This run uses the IHP SG13G2 PDK with a modified .lib file. The gates' delay, capacitance and power values were changed, so the results differ from those of the original IHP SG13G2. The other PDK files (.lef, .gds, wire RC) are unchanged.

<file path="src/rtl/matmul_seq_nxn.sv">
// Sequential NxN signed matrix multiplier: streams in A then B, computes C = A*B
// with a single shared multiply-accumulate, then streams C out row-major.
module matmul_seq_nxn #(
  parameter int N           = 2,
  parameter int W           = 2,
  parameter int RANGE_CHECK = 1,
  localparam int AW         = 2*W + $clog2(N)
) (
  input  logic          clk,
  input  logic          reset,
  input  logic          ena,
  input  logic          in_valid,
  output logic          in_ready,
  input  logic [W-1:0]  in_data,
  output logic          out_valid,
  input  logic          out_ready,
  output logic [AW-1:0] out_data,
  output logic          out_last,
  output logic          out_err,
  output logic          busy
);

  localparam int NN = N*N;
  localparam int XW = $clog2(NN);
  localparam int BW = $clog2(2*NN);
  localparam int IW = $clog2(N);

  localparam logic [1:0]    S_LOAD    = 2'd0;
  localparam logic [1:0]    S_COMP    = 2'd1;
  localparam logic [1:0]    S_OUT     = 2'd2;
  localparam logic [W-1:0]  MIN_VAL   = {1'b1, {(W-1){1'b0}}};
  localparam logic [XW-1:0] LAST_IDX  = XW'(NN-1);
  localparam logic [BW-1:0] A_BEATS   = BW'(NN);
  localparam logic [BW-1:0] LAST_BEAT = BW'(2*NN-1);
  localparam logic [IW-1:0] LAST_IJK  = IW'(N-1);

  logic [W-1:0]  a_q [NN];
  logic [W-1:0]  b_q [NN];
  logic [AW-1:0] c_q [NN];

  logic [1:0]           state_q, state_d;
  logic [BW-1:0]        beat_q, beat_d;
  logic [IW-1:0]        i_q, i_d, j_q, j_d, k_q, k_d;
  logic [XW-1:0]        idx_q, idx_d;
  logic signed [AW-1:0] acc_q, acc_d;
  logic                 err_q, err_d;
  logic                 in_ready_q, in_ready_d;
  logic                 out_valid_q, out_valid_d;
  logic [AW-1:0]        out_data_q, out_data_d;
  logic                 out_last_q, out_last_d;
  logic                 out_err_q, out_err_d;
  logic                 busy_q, busy_d;

  logic                 go_s, in_fire_s, out_fire_s, err_nxt_s;
  logic                 a_we_s, b_we_s, c_we_s;
  logic [XW-1:0]        ld_addr_s, ma_addr_s, mb_addr_s, c_addr_s, nxt_idx_s;
  logic [W-1:0]         a_rd_s, b_rd_s;
  logic signed [AW-1:0] a_ext_s, b_ext_s, prod_s, mac_sum_s;

  // Handshakes never complete while disabled or held in reset.
  assign go_s      = ena & ~reset;
  assign in_ready  = in_ready_q & go_s;
  assign out_valid = out_valid_q & go_s;
  assign out_data  = out_data_q;
  assign out_last  = out_last_q;
  assign out_err   = out_err_q;
  assign busy      = busy_q;

  always_comb begin
    in_fire_s  = in_valid & in_ready_q & go_s & (state_q == S_LOAD);
    out_fire_s = out_valid_q & out_ready & go_s & (state_q == S_OUT);
    err_nxt_s  = err_q | ((RANGE_CHECK != 0) && (in_data == MIN_VAL));
    ld_addr_s  = (beat_q < A_BEATS) ? XW'(beat_q) : XW'(beat_q - A_BEATS);
    ma_addr_s  = XW'(i_q) * XW'(N) + XW'(k_q);
    mb_addr_s  = XW'(k_q) * XW'(N) + XW'(j_q);
    c_addr_s   = XW'(i_q) * XW'(N) + XW'(j_q);
    nxt_idx_s  = idx_q + XW'(1);
    a_rd_s     = a_q[ma_addr_s];
    b_rd_s     = b_q[mb_addr_s];
    a_ext_s    = {{(AW-W){a_rd_s[W-1]}}, a_rd_s};
    b_ext_s    = {{(AW-W){b_rd_s[W-1]}}, b_rd_s};
    prod_s     = a_ext_s * b_ext_s;
    mac_sum_s  = ((k_q == {IW{1'b0}}) ? {AW{1'b0}} : acc_q) + prod_s;
  end

  always_comb begin
    state_d     = state_q;
    beat_d      = beat_q;
    i_d         = i_q;
    j_d         = j_q;
    k_d         = k_q;
    idx_d       = idx_q;
    acc_d       = acc_q;
    err_d       = err_q;
    in_ready_d  = in_ready_q;
    out_valid_d = out_valid_q;
    out_data_d  = out_data_q;
    out_last_d  = out_last_q;
    out_err_d   = out_err_q;
    busy_d      = busy_q;
    a_we_s      = 1'b0;
    b_we_s      = 1'b0;
    c_we_s      = 1'b0;
    if (go_s) begin
      case (state_q)
        S_LOAD: begin
          if (in_fire_s) begin
            a_we_s = (beat_q < A_BEATS);
            b_we_s = ~(beat_q < A_BEATS);
            err_d  = err_nxt_s;
            if (beat_q == LAST_BEAT) begin
              beat_d     = {BW{1'b0}};
              in_ready_d = 1'b0;
              busy_d     = 1'b1;
              // A flagged job has nothing worth computing: present zeros at once.
              if (err_nxt_s) begin
                state_d     = S_OUT;
                out_valid_d = 1'b1;
                out_data_d  = {AW{1'b0}};
                out_last_d  = 1'b0;
                out_err_d   = 1'b1;
              end else begin
                state_d = S_COMP;
              end
            end else begin
              beat_d = beat_q + BW'(1);
            end
          end else begin
            beat_d = beat_q;
          end
        end
        S_COMP: begin
          acc_d = mac_sum_s;
          if (k_q == LAST_IJK) begin
            c_we_s = 1'b1;
            k_d    = {IW{1'b0}};
            if (j_q == LAST_IJK) begin
              j_d = {IW{1'b0}};
              if (i_q == LAST_IJK) begin
                i_d         = {IW{1'b0}};
                state_d     = S_OUT;
                out_valid_d = 1'b1;
                out_data_d  = c_q[0];
                out_last_d  = 1'b0;
                out_err_d   = 1'b0;
              end else begin
                i_d = i_q + IW'(1);
              end
            end else begin
              j_d = j_q + IW'(1);
            end
          end else begin
            k_d = k_q + IW'(1);
          end
        end
        S_OUT: begin
          if (out_fire_s) begin
            if (idx_q == LAST_IDX) begin
              idx_d       = {XW{1'b0}};
              state_d     = S_LOAD;
              err_d       = 1'b0;
              in_ready_d  = 1'b1;
              out_valid_d = 1'b0;
              out_data_d  = {AW{1'b0}};
              out_last_d  = 1'b0;
              out_err_d   = 1'b0;
              busy_d      = 1'b0;
            end else begin
              idx_d      = nxt_idx_s;
              out_data_d = err_q ? {AW{1'b0}} : c_q[nxt_idx_s];
              out_last_d = (nxt_idx_s == LAST_IDX);
            end
          end else begin
            idx_d = idx_q;
          end
        end
        default: begin
          state_d = S_LOAD;
        end
      endcase
    end else begin
      state_d = state_q;
    end
  end

  always_ff @(posedge clk) begin
    if (reset) begin
      state_q     <= S_LOAD;
      beat_q      <= {BW{1'b0}};
      i_q         <= {IW{1'b0}};
      j_q         <= {IW{1'b0}};
      k_q         <= {IW{1'b0}};
      idx_q       <= {XW{1'b0}};
      acc_q       <= {AW{1'b0}};
      err_q       <= 1'b0;
      in_ready_q  <= 1'b1;
      out_valid_q <= 1'b0;
      out_data_q  <= {AW{1'b0}};
      out_last_q  <= 1'b0;
      out_err_q   <= 1'b0;
      busy_q      <= 1'b0;
    end else begin
      state_q     <= state_d;
      beat_q      <= beat_d;
      i_q         <= i_d;
      j_q         <= j_d;
      k_q         <= k_d;
      idx_q       <= idx_d;
      acc_q       <= acc_d;
      err_q       <= err_d;
      in_ready_q  <= in_ready_d;
      out_valid_q <= out_valid_d;
      out_data_q  <= out_data_d;
      out_last_q  <= out_last_d;
      out_err_q   <= out_err_d;
      busy_q      <= busy_d;
    end
  end

  // Matrix storage has no reset; every job rewrites all of it before use.
  always_ff @(posedge clk) begin
    if (a_we_s) a_q[ld_addr_s] <= in_data;
    if (b_we_s) b_q[ld_addr_s] <= in_data;
    if (c_we_s) c_q[c_addr_s] <= mac_sum_s;
  end

endmodule

</file>
<file path="config.mk">
export PLATFORM = ihp-sg13g2
export DESIGN_NAME = matmul_seq_nxn
export DESIGN_NICKNAME = d
export VERILOG_FILES = /design/src/rtl/matmul_seq_nxn.sv
export SDC_FILE = /design/constraint.sdc
export NUM_CORES = 1
export LEC_CHECK = 0
export BUFFER_PORTS_ARGS = -buffer_cell sg13g2_buf_2
export CAP_MARGIN = 10
export CELL_PAD_IN_SITES_DETAIL_PLACEMENT = 2
export CELL_PAD_IN_SITES_GLOBAL_PLACEMENT = 2
export CORE_MARGIN = 30
export CORE_UTILIZATION = 38
export DETAILED_ROUTE_END_ITERATION = 10
export LIB_FILES = /design/modified/sg13g2_stdcell_typ_1p20V_25C.lib
export PLACE_DENSITY = 0.83
export RECOVER_POWER = 50
export SLEW_MARGIN = 15
export SYNTH_ARGS = -nofsm -noshare
export SYNTH_HDL_FRONTEND = slang
export SYNTH_SLANG_ARGS = --single-unit
export TNS_END_PERCENT = 5
</file>
<file path="constraint.sdc">
create_clock -name clk -period 2.5 [get_ports clk]
set_clock_uncertainty 0.05 [all_clocks]
set_input_delay 0.125 -clock clk [delete_from_list [all_inputs] [get_ports clk]]
set_output_delay 0.125 -clock clk [all_outputs]
set_load 0.03 [all_outputs]
</file>
<file path="ihp-sg13g2_excerpts/config.mk">
# Some lines of ihp-sg13g2/config.mk
# The design's config.mk overrides what is set with ?=.
export DONT_USE_CELLS += \
sg13g2_lgcp_1 \
sg13g2_sighold \
sg13g2_slgcp_1 \
sg13g2_dfrbp_2
export IO_PLACER_V ?= Metal2
export IO_PLACER_H ?= Metal3
export CORE_MARGIN ?= 17.5
export PLACE_DENSITY ?= 0.65
export MIN_ROUTING_LAYER    ?= Metal2
export MAX_ROUTING_LAYER    ?= Metal5
</file>
<file path="ihp-sg13g2_excerpts/tech.lef">
# Some lines of ihp-sg13g2/lef/sg13g2_tech.lef
LAYER Metal1
  TYPE ROUTING ;
  DIRECTION HORIZONTAL ;
  PITCH 0.42 ;
  WIDTH 0.16 ;
END Metal1
LAYER Metal2
  TYPE ROUTING ;
  DIRECTION VERTICAL ;
  PITCH 0.48 ;
  WIDTH 0.20 ;
END Metal2
LAYER Metal3
  TYPE ROUTING ;
  DIRECTION HORIZONTAL ;
  PITCH 0.42 ;
  WIDTH 0.20 ;
END Metal3
LAYER Metal4
  TYPE ROUTING ;
  DIRECTION VERTICAL ;
  PITCH 0.48 ;
  WIDTH 0.20 ;
END Metal4
LAYER Metal5
  TYPE ROUTING ;
  DIRECTION HORIZONTAL ;
  PITCH 0.42 ;
  WIDTH 0.20 ;
END Metal5
# Some lines of ihp-sg13g2/lef/sg13g2_stdcell.lef
SITE CoreSite
  CLASS CORE ;
  SIZE 0.48 BY 3.78 ;
END CoreSite
</file>
<file path="ihp-sg13g2_excerpts/setRC.tcl">
# Some lines of ihp-sg13g2/setRC.tcl
# kohm/um and pF/um, for estimates until the routed wires are extracted.
set_layer_rc -layer Metal2 -resistance 2.53519E-03 -capacitance 1.69121E-04
set_layer_rc -layer Metal3 -resistance 1.54329E-03 -capacitance 1.82832E-04
set_layer_rc -layer Metal4 -resistance 6.31424E-04 -capacitance 1.66454E-04
set_layer_rc -layer Metal5 -resistance 6.84051E-04 -capacitance 8.57431E-05
set_wire_rc -signal -resistance 2.07259E-03 -capacitance 1.73072E-04
set_wire_rc -clock -resistance 2.48603E-03 -capacitance 1.44812E-04
</file>
<file path="ihp-sg13g2_excerpts/modified/cells.lib">
/* modified .lib (not the original values) */
/* Excerpt of the modified library that the flow read. Cells: for some kinds of gate, the type with
   the most instances after synthesis of run 1. Some cells of the worst setup path after layout of
   run 1 are included. Some of that path's arcs have their delay table, with only the index points
   near the path's slews and loads. Of an arc's conditions, only those that set its delay on the
   path are kept. The other tables are samples, cut to their first index points. Everything else is
   left out. */
/* /design/modified/sg13g2_stdcell_typ_1p20V_25C.lib (modified) */
library (sg13g2_stdcell_typ_1p20V_25C) {
  delay_model : table_lookup;
  capacitive_load_unit (1,pf);
  leakage_power_unit : "1pW";
  time_unit : "1ns";
  voltage_unit : "1V";
  input_threshold_pct_fall : 50;
  input_threshold_pct_rise : 50;
  nom_voltage : 1.2;
  output_threshold_pct_fall : 50;
  output_threshold_pct_rise : 50;
  slew_lower_threshold_pct_fall : 20;
  slew_lower_threshold_pct_rise : 20;
  slew_upper_threshold_pct_fall : 80;
  slew_upper_threshold_pct_rise : 80;
  power_lut_template (POWER_7x7ds1) {
    variable_1 : input_transition_time;
    variable_2 : total_output_net_capacitance;
  }
  lu_table_template (TIMING_DELAY_7x7ds1) {
    variable_1 : input_net_transition;
    variable_2 : total_output_net_capacitance;
  }
  power_lut_template (passive_POWER_7x1ds1) {
    variable_1 : input_transition_time;
  }
  cell (sg13g2_a21oi_1) {
    area : 9.072;
    cell_leakage_power : 62.9624;
    pin (Y) {
      direction : "output";
      function : "!((A1*A2)+B1)";
    }
    pin (A1) {
      direction : "input";
      capacitance : 0.00256183;
      rise_capacitance : 0.00253803;
      fall_capacitance : 0.00258563;
    }
    pin (A2) {
      direction : "input";
      capacitance : 0.00259207;
      rise_capacitance : 0.00263145;
      fall_capacitance : 0.00255269;
    }
    pin (B1) {
      direction : "input";
      capacitance : 0.00244655;
      rise_capacitance : 0.00250648;
      fall_capacitance : 0.00238662;
    }
  }
  cell (sg13g2_a22oi_1) {
    area : 10.8486;
    pin (Y) {
      direction : "output";
      function : "!((A1*A2)+(B1*B2))";
      timing () {
        related_pin : "B1";
        timing_sense : negative_unate;
        timing_type : combinational;
        when : "(A1 * !A2)";
        cell_rise (TIMING_DELAY_7x7ds1) {
          index_1 ("0.0966, 0.174");
          index_2 ("0.001, 0.0234, 0.039");
          values ( \
            "0.0560599, 0.144145, 0.202052", \
            "0.0694099, 0.166166, 0.22454" \
          );
        }
      }
    }
    pin (A1) {
      direction : "input";
      capacitance : 0.00263807;
      rise_capacitance : 0.00261848;
      fall_capacitance : 0.00265765;
    }
    pin (A2) {
      direction : "input";
      capacitance : 0.00263134;
      rise_capacitance : 0.002675;
      fall_capacitance : 0.00258768;
    }
    pin (B1) {
      direction : "input";
      capacitance : 0.00258219;
      rise_capacitance : 0.00269879;
      fall_capacitance : 0.0024656;
    }
    pin (B2) {
      direction : "input";
      capacitance : 0.00256308;
      rise_capacitance : 0.00261697;
      fall_capacitance : 0.0025092;
    }
  }
  cell (sg13g2_and2_1) {
    area : 9.072;
    cell_leakage_power : 103.208;
    pin (X) {
      direction : "output";
      function : "(A*B)";
      timing () {
        related_pin : "A";
        timing_sense : positive_unate;
        timing_type : combinational;
        cell_rise (TIMING_DELAY_7x7ds1) {
          index_1 ("0.0186, 0.0966");
          index_2 ("0.001, 0.0234");
          values ( \
            "0.0411044, 0.0837508", \
            "0.0610621, 0.104312" \
          );
        }
      }
    }
    pin (A) {
      direction : "input";
      capacitance : 0.00216118;
      rise_capacitance : 0.00216271;
      fall_capacitance : 0.00215963;
    }
    pin (B) {
      direction : "input";
      capacitance : 0.0021557;
      rise_capacitance : 0.00220107;
      fall_capacitance : 0.00211033;
    }
  }
  cell (sg13g2_buf_1) {
    area : 7.2576;
    cell_leakage_power : 127.968;
    pin (X) {
      direction : "output";
      function : "A";
      timing () {
        related_pin : "A";
        timing_sense : positive_unate;
        timing_type : combinational;
        cell_rise (TIMING_DELAY_7x7ds1) {
          index_1 ("0.0186, 0.0966");
          index_2 ("0.001, 0.0234, 0.039");
          values ( \
            "0.0432398, 0.100324, 0.138235", \
            "0.0721876, 0.129828, 0.167801" \
          );
        }
      }
    }
    pin (A) {
      direction : "input";
      capacitance : 0.00228602;
      rise_capacitance : 0.00231566;
      fall_capacitance : 0.00225639;
    }
  }
  cell (sg13g2_dfrbpq_1) {
    area : 48.9888;
    cell_leakage_power : 393.097;
    pin (Q) {
      direction : "output";
      function : "IQ";
      timing () {
        related_pin : "CLK";
        timing_sense : non_unate;
        timing_type : rising_edge;
        cell_rise (TIMING_DELAY_7x7ds1) {
          index_1 ("0.0186, 0.0966, 0.174");
          index_2 ("0.039, 0.0648");
          values ( \
            "0.254277, 0.323272", \
            "0.291009, 0.35966", \
            "0.315524, 0.384165" \
          );
        }
      }
    }
    pin (CLK) {
      direction : "input";
      capacitance : 0.00335131;
      rise_capacitance : 0.00359291;
      fall_capacitance : 0.00306944;
      internal_power () {
        rise_power (passive_POWER_7x1ds1) {
          index_1 ("0.0186, 0.0966");
          values ( \
            "0.0102735, 0.00991427" \
          );
        }
      }
    }
    pin (D) {
      direction : "input";
      capacitance : 0.00171774;
      rise_capacitance : 0.00170553;
      fall_capacitance : 0.00172996;
    }
    pin (RESET_B) {
      direction : "input";
      capacitance : 0.00615486;
      rise_capacitance : 0.00616687;
      fall_capacitance : 0.00614484;
    }
    ff (IQ,IQN) {
      clear : "RESET_B'";
      clocked_on : "CLK";
      next_state : "D";
    }
  }
  cell (sg13g2_inv_1) {
    area : 5.4432;
    cell_leakage_power : 69.9336;
    pin (Y) {
      direction : "output";
      function : "!(A)";
      timing () {
        related_pin : "A";
        timing_sense : negative_unate;
        timing_type : combinational;
        cell_rise (TIMING_DELAY_7x7ds1) {
          index_1 ("0.0186, 0.0966, 0.174");
          index_2 ("0.001, 0.0234");
          values ( \
            "0.0156292, 0.0645216", \
            "0.0302734, 0.096808", \
            "0.0375891, 0.122383" \
          );
        }
      }
    }
    pin (A) {
      direction : "input";
      capacitance : 0.00246601;
      rise_capacitance : 0.00251051;
      fall_capacitance : 0.00242151;
    }
  }
  cell (sg13g2_mux2_1) {
    area : 18.144;
    cell_leakage_power : 147.803;
    pin (X) {
      direction : "output";
      function : "(!S*A0)+(S*A1)";
    }
    pin (A0) {
      direction : "input";
      capacitance : 0.00367033;
      rise_capacitance : 0.00372637;
      fall_capacitance : 0.00361427;
    }
    pin (A1) {
      direction : "input";
      capacitance : 0.00380769;
      rise_capacitance : 0.00386351;
      fall_capacitance : 0.00375186;
    }
    pin (S) {
      direction : "input";
      capacitance : 0.00666641;
      rise_capacitance : 0.0067275;
      fall_capacitance : 0.00660532;
    }
  }
  cell (sg13g2_mux4_1) {
    area : 38.1024;
    pin (X) {
      direction : "output";
      function : "(A0*(!S0*!S1))+(A1*(S0*!S1))+(A2*(!S0*S1))+(A3*(S0*S1))";
      timing () {
        related_pin : "S0";
        timing_sense : negative_unate;
        timing_type : combinational;
        when : "(A2 * !A3 * S1)";
        cell_fall (TIMING_DELAY_7x7ds1) {
          index_1 ("0.0966, 0.174, 0.3294");
          index_2 ("0.0234, 0.039");
          values ( \
            "0.36882, 0.416011", \
            "0.398268, 0.444946", \
            "0.441525, 0.488014" \
          );
        }
      }
    }
    pin (A0) {
      direction : "input";
      capacitance : 0.00367277;
      rise_capacitance : 0.00373016;
      fall_capacitance : 0.00361537;
    }
    pin (A1) {
      direction : "input";
      capacitance : 0.00364286;
      rise_capacitance : 0.00369673;
      fall_capacitance : 0.003589;
    }
    pin (A2) {
      direction : "input";
      capacitance : 0.00367099;
      rise_capacitance : 0.0037261;
      fall_capacitance : 0.00361588;
    }
    pin (A3) {
      direction : "input";
      capacitance : 0.00375251;
      rise_capacitance : 0.00380607;
      fall_capacitance : 0.00369893;
    }
    pin (S0) {
      direction : "input";
      capacitance : 0.0108884;
      rise_capacitance : 0.0129765;
      fall_capacitance : 0.00880031;
    }
    pin (S1) {
      direction : "input";
      capacitance : 0.00662383;
      rise_capacitance : 0.00669676;
      fall_capacitance : 0.0065509;
    }
  }
  cell (sg13g2_nand2_1) {
    area : 7.2576;
    cell_leakage_power : 85.3079;
    pin (Y) {
      direction : "output";
      function : "!(A*B)";
      timing () {
        related_pin : "B";
        timing_sense : negative_unate;
        timing_type : combinational;
        cell_rise (TIMING_DELAY_7x7ds1) {
          index_1 ("0.0186, 0.0966, 0.174, 0.3294");
          index_2 ("0.001, 0.0234");
          values ( \
            "0.024096, 0.0821157", \
            "0.0475353, 0.12146", \
            "0.0600035, 0.152971", \
            "0.0764872, 0.202339" \
          );
        }
      }
      internal_power () {
        related_pin : "B";
        rise_power (POWER_7x7ds1) {
          index_1 ("0.0186, 0.0966");
          index_2 ("0.001, 0.0234, 0.039");
          values ( \
            "0.00128516, 0.00138236, 0.0013661", \
            "0.00118465, 0.00129268, 0.0012961" \
          );
        }
      }
    }
    pin (A) {
      direction : "input";
      capacitance : 0.00314566;
      rise_capacitance : 0.00319113;
      fall_capacitance : 0.0031002;
    }
    pin (B) {
      direction : "input";
      capacitance : 0.00324615;
      rise_capacitance : 0.00337467;
      fall_capacitance : 0.00311762;
    }
  }
  cell (sg13g2_nor2_1) {
    area : 7.2576;
    cell_leakage_power : 62.1926;
    pin (Y) {
      direction : "output";
      function : "!(A+B)";
      timing () {
        related_pin : "A";
        timing_sense : negative_unate;
        timing_type : combinational;
        cell_rise (TIMING_DELAY_7x7ds1) {
          index_1 ("0.0186, 0.0966");
          index_2 ("0.001, 0.0234, 0.039");
          values ( \
            "0.0327194, 0.134875, 0.204903", \
            "0.0511763, 0.159151, 0.229414" \
          );
        }
      }
    }
    pin (A) {
      direction : "input";
      capacitance : 0.00264539;
      rise_capacitance : 0.0026206;
      fall_capacitance : 0.00267019;
    }
    pin (B) {
      direction : "input";
      capacitance : 0.00253958;
      rise_capacitance : 0.00260371;
      fall_capacitance : 0.00247545;
    }
  }
  cell (sg13g2_o21ai_1) {
    area : 9.072;
    cell_leakage_power : 68.3856;
    pin (Y) {
      direction : "output";
      function : "!((A1+A2)*B1)";
      timing () {
        related_pin : "A1";
        timing_sense : negative_unate;
        timing_type : combinational;
        cell_rise (TIMING_DELAY_7x7ds1) {
          index_1 ("0.0966, 0.174");
          index_2 ("0.001, 0.0234");
          values ( \
            "0.114418, 0.307238", \
            "0.136661, 0.340518" \
          );
        }
      }
      internal_power () {
        related_pin : "B1";
        rise_power (POWER_7x7ds1) {
          index_1 ("0.0186, 0.0966");
          index_2 ("0.001, 0.0234, 0.039");
          values ( \
            "0.00127734, 0.0016647, 0.00165895", \
            "0.00116167, 0.00148667, 0.00151607" \
          );
        }
      }
    }
    pin (A1) {
      direction : "input";
      capacitance : 0.00296696;
      rise_capacitance : 0.00304848;
      fall_capacitance : 0.00288545;
    }
    pin (A2) {
      direction : "input";
      capacitance : 0.00293973;
      rise_capacitance : 0.00310424;
      fall_capacitance : 0.00277522;
    }
    pin (B1) {
      direction : "input";
      capacitance : 0.00282447;
      rise_capacitance : 0.00290367;
      fall_capacitance : 0.00274528;
    }
  }
  cell (sg13g2_or2_1) {
    area : 9.072;
    cell_leakage_power : 103.406;
    pin (X) {
      direction : "output";
      function : "(A+B)";
      timing () {
        related_pin : "A";
        timing_sense : positive_unate;
        timing_type : combinational;
        cell_rise (TIMING_DELAY_7x7ds1) {
          index_1 ("0.0186, 0.0966");
          index_2 ("0.001, 0.0234, 0.039");
          values ( \
            "0.052421, 0.113777, 0.15417", \
            "0.0869833, 0.148826, 0.189268" \
          );
        }
      }
    }
    pin (A) {
      direction : "input";
      capacitance : 0.00320937;
      rise_capacitance : 0.00319709;
      fall_capacitance : 0.00322165;
    }
    pin (B) {
      direction : "input";
      capacitance : 0.00298626;
      rise_capacitance : 0.00305365;
      fall_capacitance : 0.00291885;
    }
  }
  cell (sg13g2_tiehi) {
    area : 7.2576;
    cell_leakage_power : 65.034;
    pin (L_HI) {
      direction : "output";
      function : "1";
    }
  }
  cell (sg13g2_xnor2_1) {
    area : 14.5152;
    cell_leakage_power : 175.29;
    pin (Y) {
      direction : "output";
      function : "!(A^B)";
    }
    pin (A) {
      direction : "input";
      capacitance : 0.00618397;
      rise_capacitance : 0.00622048;
      fall_capacitance : 0.00614746;
    }
    pin (B) {
      direction : "input";
      capacitance : 0.00559714;
      rise_capacitance : 0.00562057;
      fall_capacitance : 0.00557371;
    }
  }
  cell (sg13g2_xor2_1) {
    area : 14.5152;
    pin (X) {
      direction : "output";
      function : "(A^B)";
      timing () {
        related_pin : "A";
        timing_sense : positive_unate;
        timing_type : combinational;
        when : "!B";
        cell_rise (TIMING_DELAY_7x7ds1) {
          index_1 ("0.0966, 0.174, 0.3294");
          index_2 ("0.001, 0.0234");
          values ( \
            "0.0989188, 0.220064", \
            "0.121587, 0.242157", \
            "0.155004, 0.274912" \
          );
        }
      }
    }
    pin (A) {
      direction : "input";
      capacitance : 0.0063198;
      rise_capacitance : 0.00639502;
      fall_capacitance : 0.00624457;
    }
    pin (B) {
      direction : "input";
      capacitance : 0.00564917;
      rise_capacitance : 0.00573845;
      fall_capacitance : 0.0055599;
    }
  }
}
</file>
(results with the modified .lib)
# Word level (Yosys, flattened, before mapping)
# Memories as Yosys holds them, arrays and structs flattened.
# Index checks and enable logic that the tools add are counted.
[word_totals]
ff_bits = 26
mem_bits_rw = 36
output_inout_bits = 10
wordCells = 138
memories = 3
[memory_table]
columns = ["name", "words", "word_bits", "read_ports", "rd_ports_with_merged_regs", "wr", "line_no", "text"]
rows = [
  ["c_q", 4, 5, 2, 0, 1, "39", "logic [AW-1:0] c_q [NN];"],
  ["a_q", 4, 2, 1, 0, 1, "37", "logic [W-1:0] a_q [NN];"],
  ["b_q", 4, 2, 1, 0, 1, "38", "logic [W-1:0] b_q [NN];"],
]
[op_classes]
add_sub_neg = 10
multipliers = 1
n_lt_le_gt_ge = 1
n_eq_ne = 14
mux = 70
bitwise = 12
n_reduce_logical = 13
[op_table]
columns = ["cell", "n"]
rows = [
  ["2-to-1 mux 5 bit", 10],
  ["2-to-1 mux 1 bit", 41],
  ["2-to-1 mux 2 bit", 10],
  ["one-hot mux 5 bit (3 select lines)", 1],
  ["!= test 2 bit, second input constant", 6],
  ["AND reduction 10 bit", 1],
  ["AND 1 bit", 9],
  ["one-hot mux 1 bit (3 select lines)", 3],
  ["AND reduction 3 bit", 3],
  ["AND reduction 9 bit", 1],
  ["== test 2 bit, second input constant", 4],
  ["AND reduction 8 bit", 1],
  ["adder 2 x 1 -> 2 bit", 3],
  ["one-hot mux 1 bit (2 select lines)", 3],
  ["one-hot mux 2 bit (3 select lines)", 1],
  ["AND reduction 6 bit", 1],
  ["adder 5 bit", 1],
  ["AND reduction 5 bit", 1],
  ["multiplier 2 x 2 -> 4 bit", 1],
  ["!= test 2 x 1 -> 1 bit, second input constant", 2],
  ["AND reduction 4 bit", 1],
  ["adder 1 bit, second input constant", 3],
  ["adder 3 x 1 -> 3 bit, second input constant", 1],
  ["== test 3 bit, second input constant", 1],
  ["other kinds (11)", 12],
]

# Logic depth before layout (Yosys ltp)
# Gate-level depths: netlist of run 1.
[depth]
word_depth = 9
depth_mapped = 10
depth_no_buf = 7

# Worst setup path after synthesis of run 1
# Ideal clock, no wire load.
[synth_path]
kind = "reg-to-reg"
start = "reg k_q"
end = "mem c_q[0][4] (netlist bit)"
setup_ns = 0.117
arrival_time_ns = 1.413
required_ns = 2.333
path_slack_ns = 0.919
path_stages_with_launch = 9
n_path_buf = 1
path_cell_list = "dfrbpq_1 mux4_1 nand2b_2 nor3_1 a221oi_1 buf_2 o21ai_1 mux2_1 a22oi_1"
[synth_between]
elab_chain_len = 5
word_cells_on_any_way = 12
classes_between = "3 x add/sub; 1 x mul; 6 x mux; 2 x memory"
[synth_lines]
columns = ["element", "line_no", "text"]
rows = [
  ["start, declared", "43", "logic [IW-1:0] i_q, i_d, j_q, j_d, k_q, k_d;"],
  ["start signal, assigned", "192", "k_q <= {IW{1'b0}};"],
  ["start signal, assigned", "207", "k_q <= k_d;"],
  ["branches (longest 5 deep; another with adder 5 bit)", "n/a", ""],
  ["end, declared", "39", ""],
]
# Parallel ways; which one is timed is not known.

# Worst setup path after layout of run 1
[layout_path]
start = "reg j_q"
end = "mem c_q[2][4] (netlist bit)"
[layout_between]
elab_chain_len = 4
word_cells_on_any_way = 5
classes_between = "3 x add/sub; 1 x mul; 1 x memory"
[layout_lines]
columns = ["element", "line_no", "text"]
rows = [
  ["start, declared", "43", ""],
  ["start signal, assigned", "191", "j_q <= {IW{1'b0}};"],
  ["start signal, assigned", "206", "j_q <= j_d;"],
  ["adder 2 x 1 -> 2 bit", "75", "mb_addr_s = XW'(k_q) * XW'(N) + XW'(j_q);"],
  ["memory (4 x 2 bit)", "n/a", ""],
  ["multiplier 2 x 2 -> 4 bit", "82", "prod_s = a_ext_s * b_ext_s;"],
  ["adder 5 bit", "83", "mac_sum_s = ((k_q == {IW{1'b0}}) ? {AW{1'b0}} : acc_q) + prod_s;"],
]
# Several ways; a longest one is shown, not always the timed one.

# Cells and area after synthesis of run 1, for the excerpt's cell types
[synth_cell_usage]
columns = ["lib_cell", "n", "area_um2"]
rows = [
  ["dfrbpq_1", 62, 3037.3],
  ["nand2_1", 55, 399.2],
  ["o21ai_1", 42, 381.0],
  ["nor2_1", 28, 203.2],
  ["a21oi_1", 24, 217.7],
  ["mux2_1", 18, 326.6],
  ["inv_1", 17, 92.5],
  ["buf_1", 14, 101.6],
  ["and2_1", 10, 90.7],
  ["xnor2_1", 8, 116.1],
  ["a22oi_1", 6, 65.1],
  ["mux4_1", 4, 152.4],
  ["xor2_1", 4, 58.1],
  ["or2_1", 3, 27.2],
  ["tiehi", 1, 7.3],
  ["other types (17)", 89, 959.8],
  ["total", 385, 6235.9],
]

# Slew, load and delay along the final worst setup path of run 1
# With extracted wires. A load is pins plus wire; the timer also models wire resistance, so a delay can differ from the table's value at that load.
[layout_path_start]
kind = "reg-to-reg"
launch_clk_at_ns = 0.2770
[layout_arcs]
columns = ["lib_cell", "arc", "edge_in_out", "wire_delay_in_ns", "input_transition_ns", "fanout", "load_cap_pF", "arc_delay_ns"]
rows = [
  ["dfrbpq_1", "CLK -> Q", "rise -> rise", 0.0000, 0.0277, 8, 0.0624, 0.3207],
  ["mux4_1", "S0 -> X", "rise -> fall", 0.0005, 0.2462, 7, 0.0297, 0.4369],
  ["nand2_1", "B -> Y", "fall -> rise", 0.0004, 0.1385, 3, 0.0187, 0.1205],
  ["xor2_1", "A -> X", "rise -> rise", 0.0002, 0.0980, 1, 0.0058, 0.1253],
  ["a221oi_1", "B2 -> Y", "rise -> fall", 0.0001, 0.0728, 6, 0.0278, 0.1208],
  ["o21ai_1", "A1 -> Y", "fall -> rise", 0.0002, 0.1332, 3, 0.0163, 0.2604],
  ["mux2_1", "S -> X", "rise -> fall", 0.0002, 0.2329, 4, 0.0196, 0.3033],
  ["a22oi_1", "B1 -> Y", "fall -> rise", 0.0004, 0.1005, 1, 0.0053, 0.0738],
]
[layout_path_end]
arrival_time_ns = 2.0407
required_ns = 2.6074
path_slack_ns = 0.5667

(results with the modified .lib)
==> results_dict.tcl, run 1 <==
set metrics [dict create \
    status "finished, violations left" \
    violations "max-fanout violations" \
    drv_fanout 1 \
    yosys_register_bits 62 \
    ios 17 \
    viasPerCell 6.06 \
    start_kind "register" \
    gp_congestion 0.489 \
    power_mw 1.98 \
    final_max_slew_viol_count 0 \
    ant_nets 0 \
    insertion_delay_ns 0.28 \
    cts_resized 0 \
    p_int_mw 1.60 \
    hpwl_um 10500 \
    cts_max_level 4 \
    drc 0 \
    powerDensity_mw_per_mm2 277 \
    syn_area_mm2 0.00624 \
    drt-initial-drc-count 85 \
    cts_sinks 62 \
    syn-instance-count 385 \
    p_switching_mw 0.384 \
    antenna_found_initial 0 \
    cts_setup_buffers 0 \
    start_util_pct 39.2 \
    grt_overflow 0 \
    hold_viol_final 0 \
    cp_max_fo 8 \
    yosysSeqAreaShare_pct 48.7 \
    dieArea_mm2 0.0354 \
    drt_wl_total_um 13700 \
    portBuffers 16 \
    clk_pin_slew_ns 0.03 \
    grt_start_max_net_pins 17 \
    worst_pin_slew_ns 0.597 \
    grt_use_metal4_pct 0 \
    ir_drop_v 0.00182 \
    ys_types 32 \
    finalSetupViolations 0 \
    p_clk_share_pct 32.0 \
    crit_required_ns 2.61 \
    rows 33 \
    cts_hold_buf 0 \
    yosysWarnings 1 \
    p_leak_nw 610 \
    layout.nets 485 \
    syn_to_final_growth_pct 14.9 \
    drive_gt1_share_pct 5.65 \
    syn_area_per_cell_um2 16.2 \
    grt_pass1_wl_um 22000 \
    wl_metal4_um 190 \
    timing.fmax_mhz 517 \
    relSlewSlack_pct 76.2 \
    maxCapViolations 0 \
    period_minus_slack_ns 1.93 \
    wl_metal3_um 5720 \
    antenna_cells 0 \
    busiest_layer "Metal2" \
    p_comb_share_pct 4.0 \
    finalSetupTns_ns 0 \
    endpoint_kind "register" \
    fin_crit_sh_pct 77.3 \
    cp.arrival_ns 2.04 \
    die_h_um 188 \
    drtPass1Iterations 4 \
    grt_use_metal2_pct 14.0 \
    die_x_um 188 \
    seqPwrFrac_pct 64.1 \
    final_cell_mix "62 x dfrbpq_1, 62 x tiehi, 55 x nand2_1, 42 x o21ai_1, 28 x nor2_1" \
    timing.hold.ws_ns 0.0232 \
    hold_class "in -> reg" \
    grt_pass1_vias 3209 \
    vias 2898 \
    wl_metal2_um 7750 \
    root_buffer "buf_4" \
    swShare_pct 19.4 \
    critPathKind "reg -> reg" \
    core_area_mm2 0.0159 \
    rsz0062_at_grt "no" \
    num_tap_cells 0 \
    cts_tree "done" \
    numCtsBuffers 17 \
    grt_use_metal3_pct 8.12 \
    track_usage_pct 5.36 \
    wire_per_inst_um 28.6 \
    clock_path_buffers 2 \
]
## power by group through the flow
| stage | clock network [mW] | registers, mW | logic (mW) |
|---|---|---|---|
| 4_1_cts | 0.648 | 1.27 | 0.0771 |
| 3_3_place_gp | 0 | 1.28 | 0.0719 |
| 6_report | 0.633 | 1.27 | 0.0791 |
| 2_1_floorplan | 0 | 1.28 | 0.0556 |
| 3_5_place_dp | 0 | 1.28 | 0.0763 |
| 5_1_grt | 0.692 | 1.27 | 0.0899 |
## synth_stat cells, drive strengths merged
master / instances / area share, %
a21o: 3 / 0.61
nand4: 7 / 1.2
nor2b: 21 / 3.1
a221oi: 9 / 2.1
nand3b: 3 / 0.61
and3: 2 / 0.41
a21oi: 24 / 3.5
and4: 1 / 0.23
mux4: 4 / 2.4
inv: 17 / 1.5
nand2b: 7 / 1.1
dfrbpq: 62 / 49
o21ai: 42 / 6.1
or2: 3 / 0.44
nor4: 6 / 1.0
or3: 1 / 0.20
buf: 18 / 2.8
nand2: 56 / 6.6
nand3: 12 / 1.7
nor3: 12 / 1.7
xnor2: 8 / 1.9
and2: 10 / 1.5
nor2: 28 / 3.3
tiehi: 1 / 0.12
xor2: 4 / 0.93
mux2: 18 / 5.2
a22oi: 6 / 1.0
## critical path, stage by stage (launching register included)
cell	delay [ns]
dfrbpq_1	0.32
mux4_1	0.44
nand2_1	0.12
xor2_1	0.13
a221oi_1	0.12
o21ai_1	0.26
mux2_1	0.30
a22oi_1	0.07
## cell type report
class                      instances  area (um2)
fill                            1056        8760
sequential                        62        3040
multi-input combinational        287        2930
tie                               62         450
clock buffer                      19         421
timing repair buffer              31         236
inverter                          17        92.5
## per-stage QoR
| stage | instances | cell area, um2 | utilization [%] | worst slack (ns) |
|---|---|---|---|---|
| 3_3_place_gp | 459 | 6760 | 42.4 | 0.712 |
| 3_5_place_dp | 459 | 6760 | 42.4 | 0.606 |
| 4_1_cts | 478 | 7180 | 45.1 | 0.577 |
| 5_1_grt | 478 | 7160 | 45.0 | 0.440 |
| 2_1_floorplan | 446 | 6680 | - | 0.919 |
| 6_report | 478 | 7160 | 45.0 | 0.567 |
## worst paths after layout
path / from / end / slack, ns / depth (start not counted)
hold reg to reg: busy / busy / 0.21 / 2
setup / recovery: j_q / c_q[2][4] / 0.57 / 7
hold / removal: in_data[0] / b_q[3][0] / 0.02 / 2
setup reg to reg: j_q / c_q[2][4] / 0.57 / 7
## cell families (layout without fill, tap and decap cells)
| group | after synthesis | in the layout | synth area share [%] |
|---|---|---|---|
| XOR/XNOR | 12 | 12 | 2.79 |
| AO/OA/AOI/OAI | 84 | 84 | 13.4 |
| buffers and inverters | 35 | 67 | 4.25 |
| AND/OR/NAND/NOR | 169 | 169 | 23.1 |
| flip-flops | 62 | 62 | 48.7 |
| multiplexers | 22 | 22 | 7.68 |
| other | 1 | 62 | 0.116 |
## sequential cells by signal, indices dropped and copies added, names as in the netlist, 2 cells and up
signal and flops:
acc_q 5, a_q 8, state_q 2, b_q 8, c_q 20, beat_q 3, out_data 5, idx_q 2
## per-layer routing
layer / part of all wire [%] / vias up
Metal1: - / 1517
Metal2: 57 / 1338
Metal3: 42 / 43
Metal4: 1.4 / 0
Metal5: 0 / -
Power figures use the tool's default switching activity.
==> run 2: changes to the inputs <==
- CORE_UTILIZATION: 38 -> 37
- PLACE_DENSITY: 0.83 -> 0.84
- clock period: 2.5 -> 1.6 ns (I/O delays scaled with it)
(results with the modified .lib)
==> run 2 against run 1 <==
Net effect:
- design area is 6.2% higher
- routed wire length rose by 9.2%
- global-route usage rose by 0.25 points
- via count is 9.7% higher
- cell count is 9.4% higher
- worst setup slack got worse by 0.59 ns
- combinational power is 96% higher
- total power is 58% higher
- clock power up 58%
- the flow finishes with violations (max-fanout violations, negative setup slack)
- critical path type unchanged
- fmax grew 19%
- count of clock-buffer cells in the layout unchanged
- sequential cell count did not move
==> results_dict.tcl, run 2 (same netlist as run 1, synthesis figures left out) <==
set metrics [dict create \
    portBuffers 16 \
    cts_max_level 4 \
    drtPass1Iterations 4 \
    track_usage_pct 5.61 \
    seqPwrFrac_pct 63.2 \
    antenna_cells 0 \
    start_kind "register" \
    grt_pass1_wl_um 22900 \
    timing.fmax_mhz 617 \
    p_comb_share_pct 4.9 \
    root_buffer "buf_4" \
    largest_reg_flops 20 \
    power_mw 3.14 \
    largest_register "c_q" \
    final_cell_mix "62 x tiehi, 59 x dfrbpq_1, 54 x nand2_1, 54 x buf_1, 42 x o21ai_1" \
    ir_drop_v 0.00998 \
    cts_sinks 62 \
    drt-initial-drc-count 183 \
    cts_tree "done" \
    vias 3178 \
    final_max_slew_viol_count 0 \
    dieArea_mm2 0.0360 \
    layout_commonest_cell "tiehi" \
    hold_viol_final 0 \
    clk_pin_slew_ns 0.03 \
    wl_metal4_um 333 \
    finalNonFillerCells 523 \
    maxCapViolations 0 \
    die_x_um 190 \
    ios 17 \
    place_inst 482 \
    endpoint_kind "register" \
    hold_class "in -> reg" \
    swShare_pct 19.9 \
    die_h_um 190 \
    pre_cts_ws_ns -0.146 \
    fin_crit_sh_pct 101 \
    p_switching_mw 0.624 \
    status "finished, violations left" \
    drv_fanout 1 \
    reg_top3 "c_q x20, a_q x8, b_q x8" \
    rsz0062_at_grt "yes" \
    drt_wl_total_um 14900 \
    layout.nets 530 \
    insertion_delay_ns 0.29 \
    num_tap_cells 0 \
    drive_gt1_share_pct 9.56 \
    antenna_found_initial 0 \
    drc 0 \
    cp_max_fo 4 \
    period_minus_slack_ns 1.62 \
    final.setup.worst_slack_ns -0.0213 \
    viasPerCell 6.08 \
    clock_path_buffers 2 \
    p_leak_nw 629 \
    ant_nets 0 \
    grt_pass1_vias 3346 \
    wire_per_inst_um 28.5 \
    powerDensity_mw_per_mm2 413 \
    crit_required_ns 1.72 \
    p_clk_share_pct 31.8 \
    cp.arrival_ns 1.74 \
    critPathKind "reg -> reg" \
    grt_overflow 0 \
    hpwl_um 10900 \
    numCtsBuffers 17 \
    rows 34 \
    relSlewSlack_pct 85.4 \
    worst_pin_slew_ns 0.367 \
    core_area_mm2 0.0166 \
    gp_congestion 0.478 \
    grt_start_max_net_pins 17 \
    violations "max-fanout violations, negative setup slack" \
    start_util_pct 37.6 \
    syn_to_final_growth_pct 21.9 \
    p_int_mw 2.51 \
    wl_metal2_um 8930 \
    wl_metal3_um 5660 \
    finalSetupViolations 4 \
]
==> run 2: changes by cell type in the layout (fill, tap and decap cells not counted), sizes merged <==
cell	delta
buf	+43
dlygate4sd3	+2
==> run 2: layout make-up <==
| cell class | instances | area [um2] |
|---|---|---|
| fill | 1112 | 8990 |
| sequential | 62 | 3040 |
| multi-input combinational | 287 | 2940 |
| timing repair buffer | 76 | 651 |
| tie | 62 | 450 |
| clock buffer | 19 | 421 |
| inverter | 17 | 94.3 |
==> run 2: final timing paths <==
path                                  from          to  slack (ns)  depth (start not counted)
worst min-delay path            in_data[1]  state_q[1]        0.06                          5
worst max register to register         k_q   c_q[0][4]       -0.02                         10
worst max-delay path                   k_q   c_q[0][4]       -0.02                         10
worst min register to register    out_last    out_last        0.21                          2
==> run 2: power groups by stage <==
stage	clock (mW)	combinational, mW	sequential (mW)
4_1_cts	1.01	0.140	1.98
3_3_place_gp	0	0.118	2.00
3_5_place_dp	0	0.125	2.00
5_1_grt	1.08	0.173	1.99
6_report	0.999	0.155	1.98
2_1_floorplan	0	0.0869	2.00
==> run 2: critical path, cell delays in order (launching register included) <==
cell and delay, ns:
dfrbpq_2 0.20, mux4_1 0.32, buf_1 0.09, nand2b_2 0.13, nor3_2 0.09, a221oi_1 0.03, buf_2 0.09, o21ai_1 0.11
buf_2 0.10, mux2_2 0.23, a22oi_1 0.06
==> run 2: metrics by stage <==
step	setup TNS (ns)	hold slack, ns	instance area (um2)	util (%)
floorplan	0	0.142	6680	-
global placement	-0.208	0.203	6950	41.9
detailed placement	-1.30	0.212	6950	41.9
CTS	-0.00428	0.0601	7510	45.3
global route	-0.736	0.0744	7600	45.8
finish	-0.0689	0.0640	7600	45.8
==> run 2: routing by layer <==
metal	up-vias	share of wire, %	GRT usage (%)
Metal1	1615	-	-
Metal2	1514	60	15.4
Metal3	49	38	7.86
Metal4	0	2.2	0.0492
Metal5	-	0	0
==> run 2: what timing repair did <==
item                                    in CTS  in global routing
cloned                                       0                  0
setup buffers                               12                  9
pin swaps                                    8                 13
endpoints found under the hold margin        3                  0
endpoints found under the setup margin      23                 24
resized for setup                            6                  6
hold buffers                                 2                  0
==> run 3: changes to the inputs <==
==> constraint.sdc (replaced) <==
create_clock -name clk -period 1.6 [get_ports clk]
set_clock_uncertainty 0.05 [all_clocks]
set_input_delay 0.16 -clock clk [delete_from_list [all_inputs] [get_ports clk]]
set_output_delay 0.16 -clock clk [all_outputs]
set_load 0.03 [all_outputs]
(results with the modified .lib)
==> run 3 against run 2 <==
Net effect:
- the run ends with max-fanout violations unresolved
- global-route usage down 0.40 points
- worst hold slack worse by 0.035 ns
- largest power group unchanged
- sequential power hardly changed
- design area is 1.4% lower
- fmax grew 4.7%
- total power decreased by 0.92%
- clock power shrank 0.8%
- critical path depth shrank 2
- cell count decreased by 1.5%
- sequential share of layout area up 0.58 points
- routed wire length is 7.0% lower
==> results_dict.tcl, run 3 (same netlist as run 1, synthesis figures left out) <==
set metrics [dict create \
    layout.nets 522 \
    cts_sinks 62 \
    cts_tree "done" \
    p_clk_share_pct 31.9 \
    final_cell_area_mm2 0.00750 \
    start_kind "register" \
    finalSetupTns_ns 0 \
    core_area_mm2 0.0166 \
    grt_pass1_vias 3225 \
    cp-startpoint "j_q" \
    wl_metal2_um 7970 \
    path_cells "buf_8, mux4_1, buf_1, nand3b_1, nand2_1, xor2_1, mux2_2, a22oi_1" \
    crit_buf_inv 2 \
    numCtsBuffers 17 \
    portBuffers 16 \
    p_comb_share_pct 4.3 \
    rr_endpoint "c_q[2][4]" \
    r2r_slack_ns 0.05 \
    timing.hold.ws_ns 0.0285 \
    clock_path_buffers 2 \
    hold_viol_final 0 \
    root_buffer "buf_4" \
    hold_path_depth 2 \
    crit_required_ns 1.72 \
    clk_pin_slew_ns 0.03 \
    ios 17 \
    die_h_um 190 \
    worst_pin_slew_ns 0.267 \
    drv_fanout 1 \
    top_layer_used "Metal4" \
    endpoint_kind "register" \
    hold_class "in -> reg" \
    critPathKind "reg -> reg" \
    hold_end "b_q[3][0]" \
    rsz0062_at_grt "yes" \
    cp_slowest_stage_delay_ns 0.30 \
    p_leak_nw 636 \
    cp_max_fo 4 \
    grt_start_max_net_pins 17 \
    hpwl_um 10700 \
    largest_reg_flops 20 \
    violations "max-fanout violations" \
    wl_metal4_um 405 \
    layout_commonest_cell "tiehi" \
    viasPerCell 5.91 \
    fin_crit_sh_pct 96.8 \
    antenna_found_initial 0 \
    cts_max_level 4 \
    drc 0 \
    die_x_um 190 \
    powerDensity_mw_per_mm2 415 \
    worst_path_max_delay_cell "mux4_1" \
    insertion_delay_ns 0.29 \
    r2r_cells 8 \
    period_minus_slack_ns 1.55 \
    wire_per_inst_um 27.0 \
    postPlaceCellArea_mm2 0.00694 \
    wl_metal3_um 5510 \
    critPathTopFamily "multiplexers" \
    antenna_cells 0 \
    swShare_pct 19.4 \
    hp-start "in_data[0]" \
    grt_pass1_wl_um 21300 \
    maxCapViolations 0 \
    finalSetupViolations 0 \
    final_cell_mix "62 x tiehi, 59 x dfrbpq_1, 55 x nand2_1, 51 x buf_1, 42 x o21ai_1" \
    vias 3046 \
    seqPwrFrac_pct 63.9 \
    rows 34 \
    largest_register "c_q" \
    status "finished, violations left" \
    p_int_mw 2.50 \
    cp.arrival_ns 1.67 \
    start_util_pct 37.6 \
    track_usage_pct 5.21 \
    ir_drop_v 0.00903 \
    place_inst 484 \
    final_max_slew_viol_count 0 \
    ant_nets 0 \
    drt-initial-drc-count 143 \
    r2r_start "j_q" \
    relSlewSlack_pct 89.4 \
    drt_wl_total_um 13900 \
    finalNonFillerCells 515 \
    gp_congestion 0.478 \
    power_mw 3.11 \
    p_switching_mw 0.604 \
    syn_to_final_growth_pct 20.2 \
    reg_top3 "c_q x20, a_q x8, b_q x8" \
    drtPass1Iterations 4 \
    dieArea_mm2 0.0360 \
    timing.fmax_mhz 646 \
    num_tap_cells 0 \
    drive_gt1_share_pct 8.16 \
    grt_overflow 0 \
]
[run 3: cell count changes in the layout (fill, tap and decap cells not counted), sizes merged]
cell,change
buf,-7
dlygate4sd3,-1
[run 3: metal layers]
metal / track usage [%] / vias to the layer above
Metal5: 0 / -
Metal4: 0 / 0
Metal3: 7.67 / 53
Metal2: 13.9 / 1392
Metal1: - / 1601
[run 3: power by group through the flow]
stage                     sequential, mW  combinational (mW)  clock, mW
after floorplan                     2.00              0.0869          0
after global placement              2.00               0.115          0
after detailed placement            2.00               0.120          0
after CTS                           1.99               0.124       1.02
after global routing                1.99               0.149       1.08
final                               1.99               0.132      0.991
[run 3: stage by stage]
stage	setup slack, ns	util [%]
floorplan	0.0194	-
global placement	-0.00766	41.8
detailed placement	-0.102	41.8
CTS	0.00294	44.6
global route	-0.0399	45.2
finish	0.0514	45.2
[run 3: worst max-delay path by stage]
stage	endpoint	depth (start not counted)
final	c_q[2][4]	8
after global routing	c_q[1][2]	11
after CTS	c_q[3][2]	9
after detailed placement	c_q[2][1]	8
after global placement	c_q[2][1]	8
after floorplan	c_q[0][4]	8
[run 3: cell type report]
cell class | count | area (um2)
Clock buffer | 19 | 421
Tie cell | 62 | 450
Fill cell | 1108 | 9100
Timing Repair Buffer | 68 | 557
Inverter | 17 | 92.5
Multi-Input combinational cell | 287 | 2930
Sequential cell | 62 | 3040
[run 3: timing repair]
item,4_1_cts,5_1_grt
hold buffers,1,0
setup buffers,3,8
endpoints found under the setup margin,19,21
pin swaps,3,12
endpoints found under the hold margin,4,0
gates resized for setup,2,13
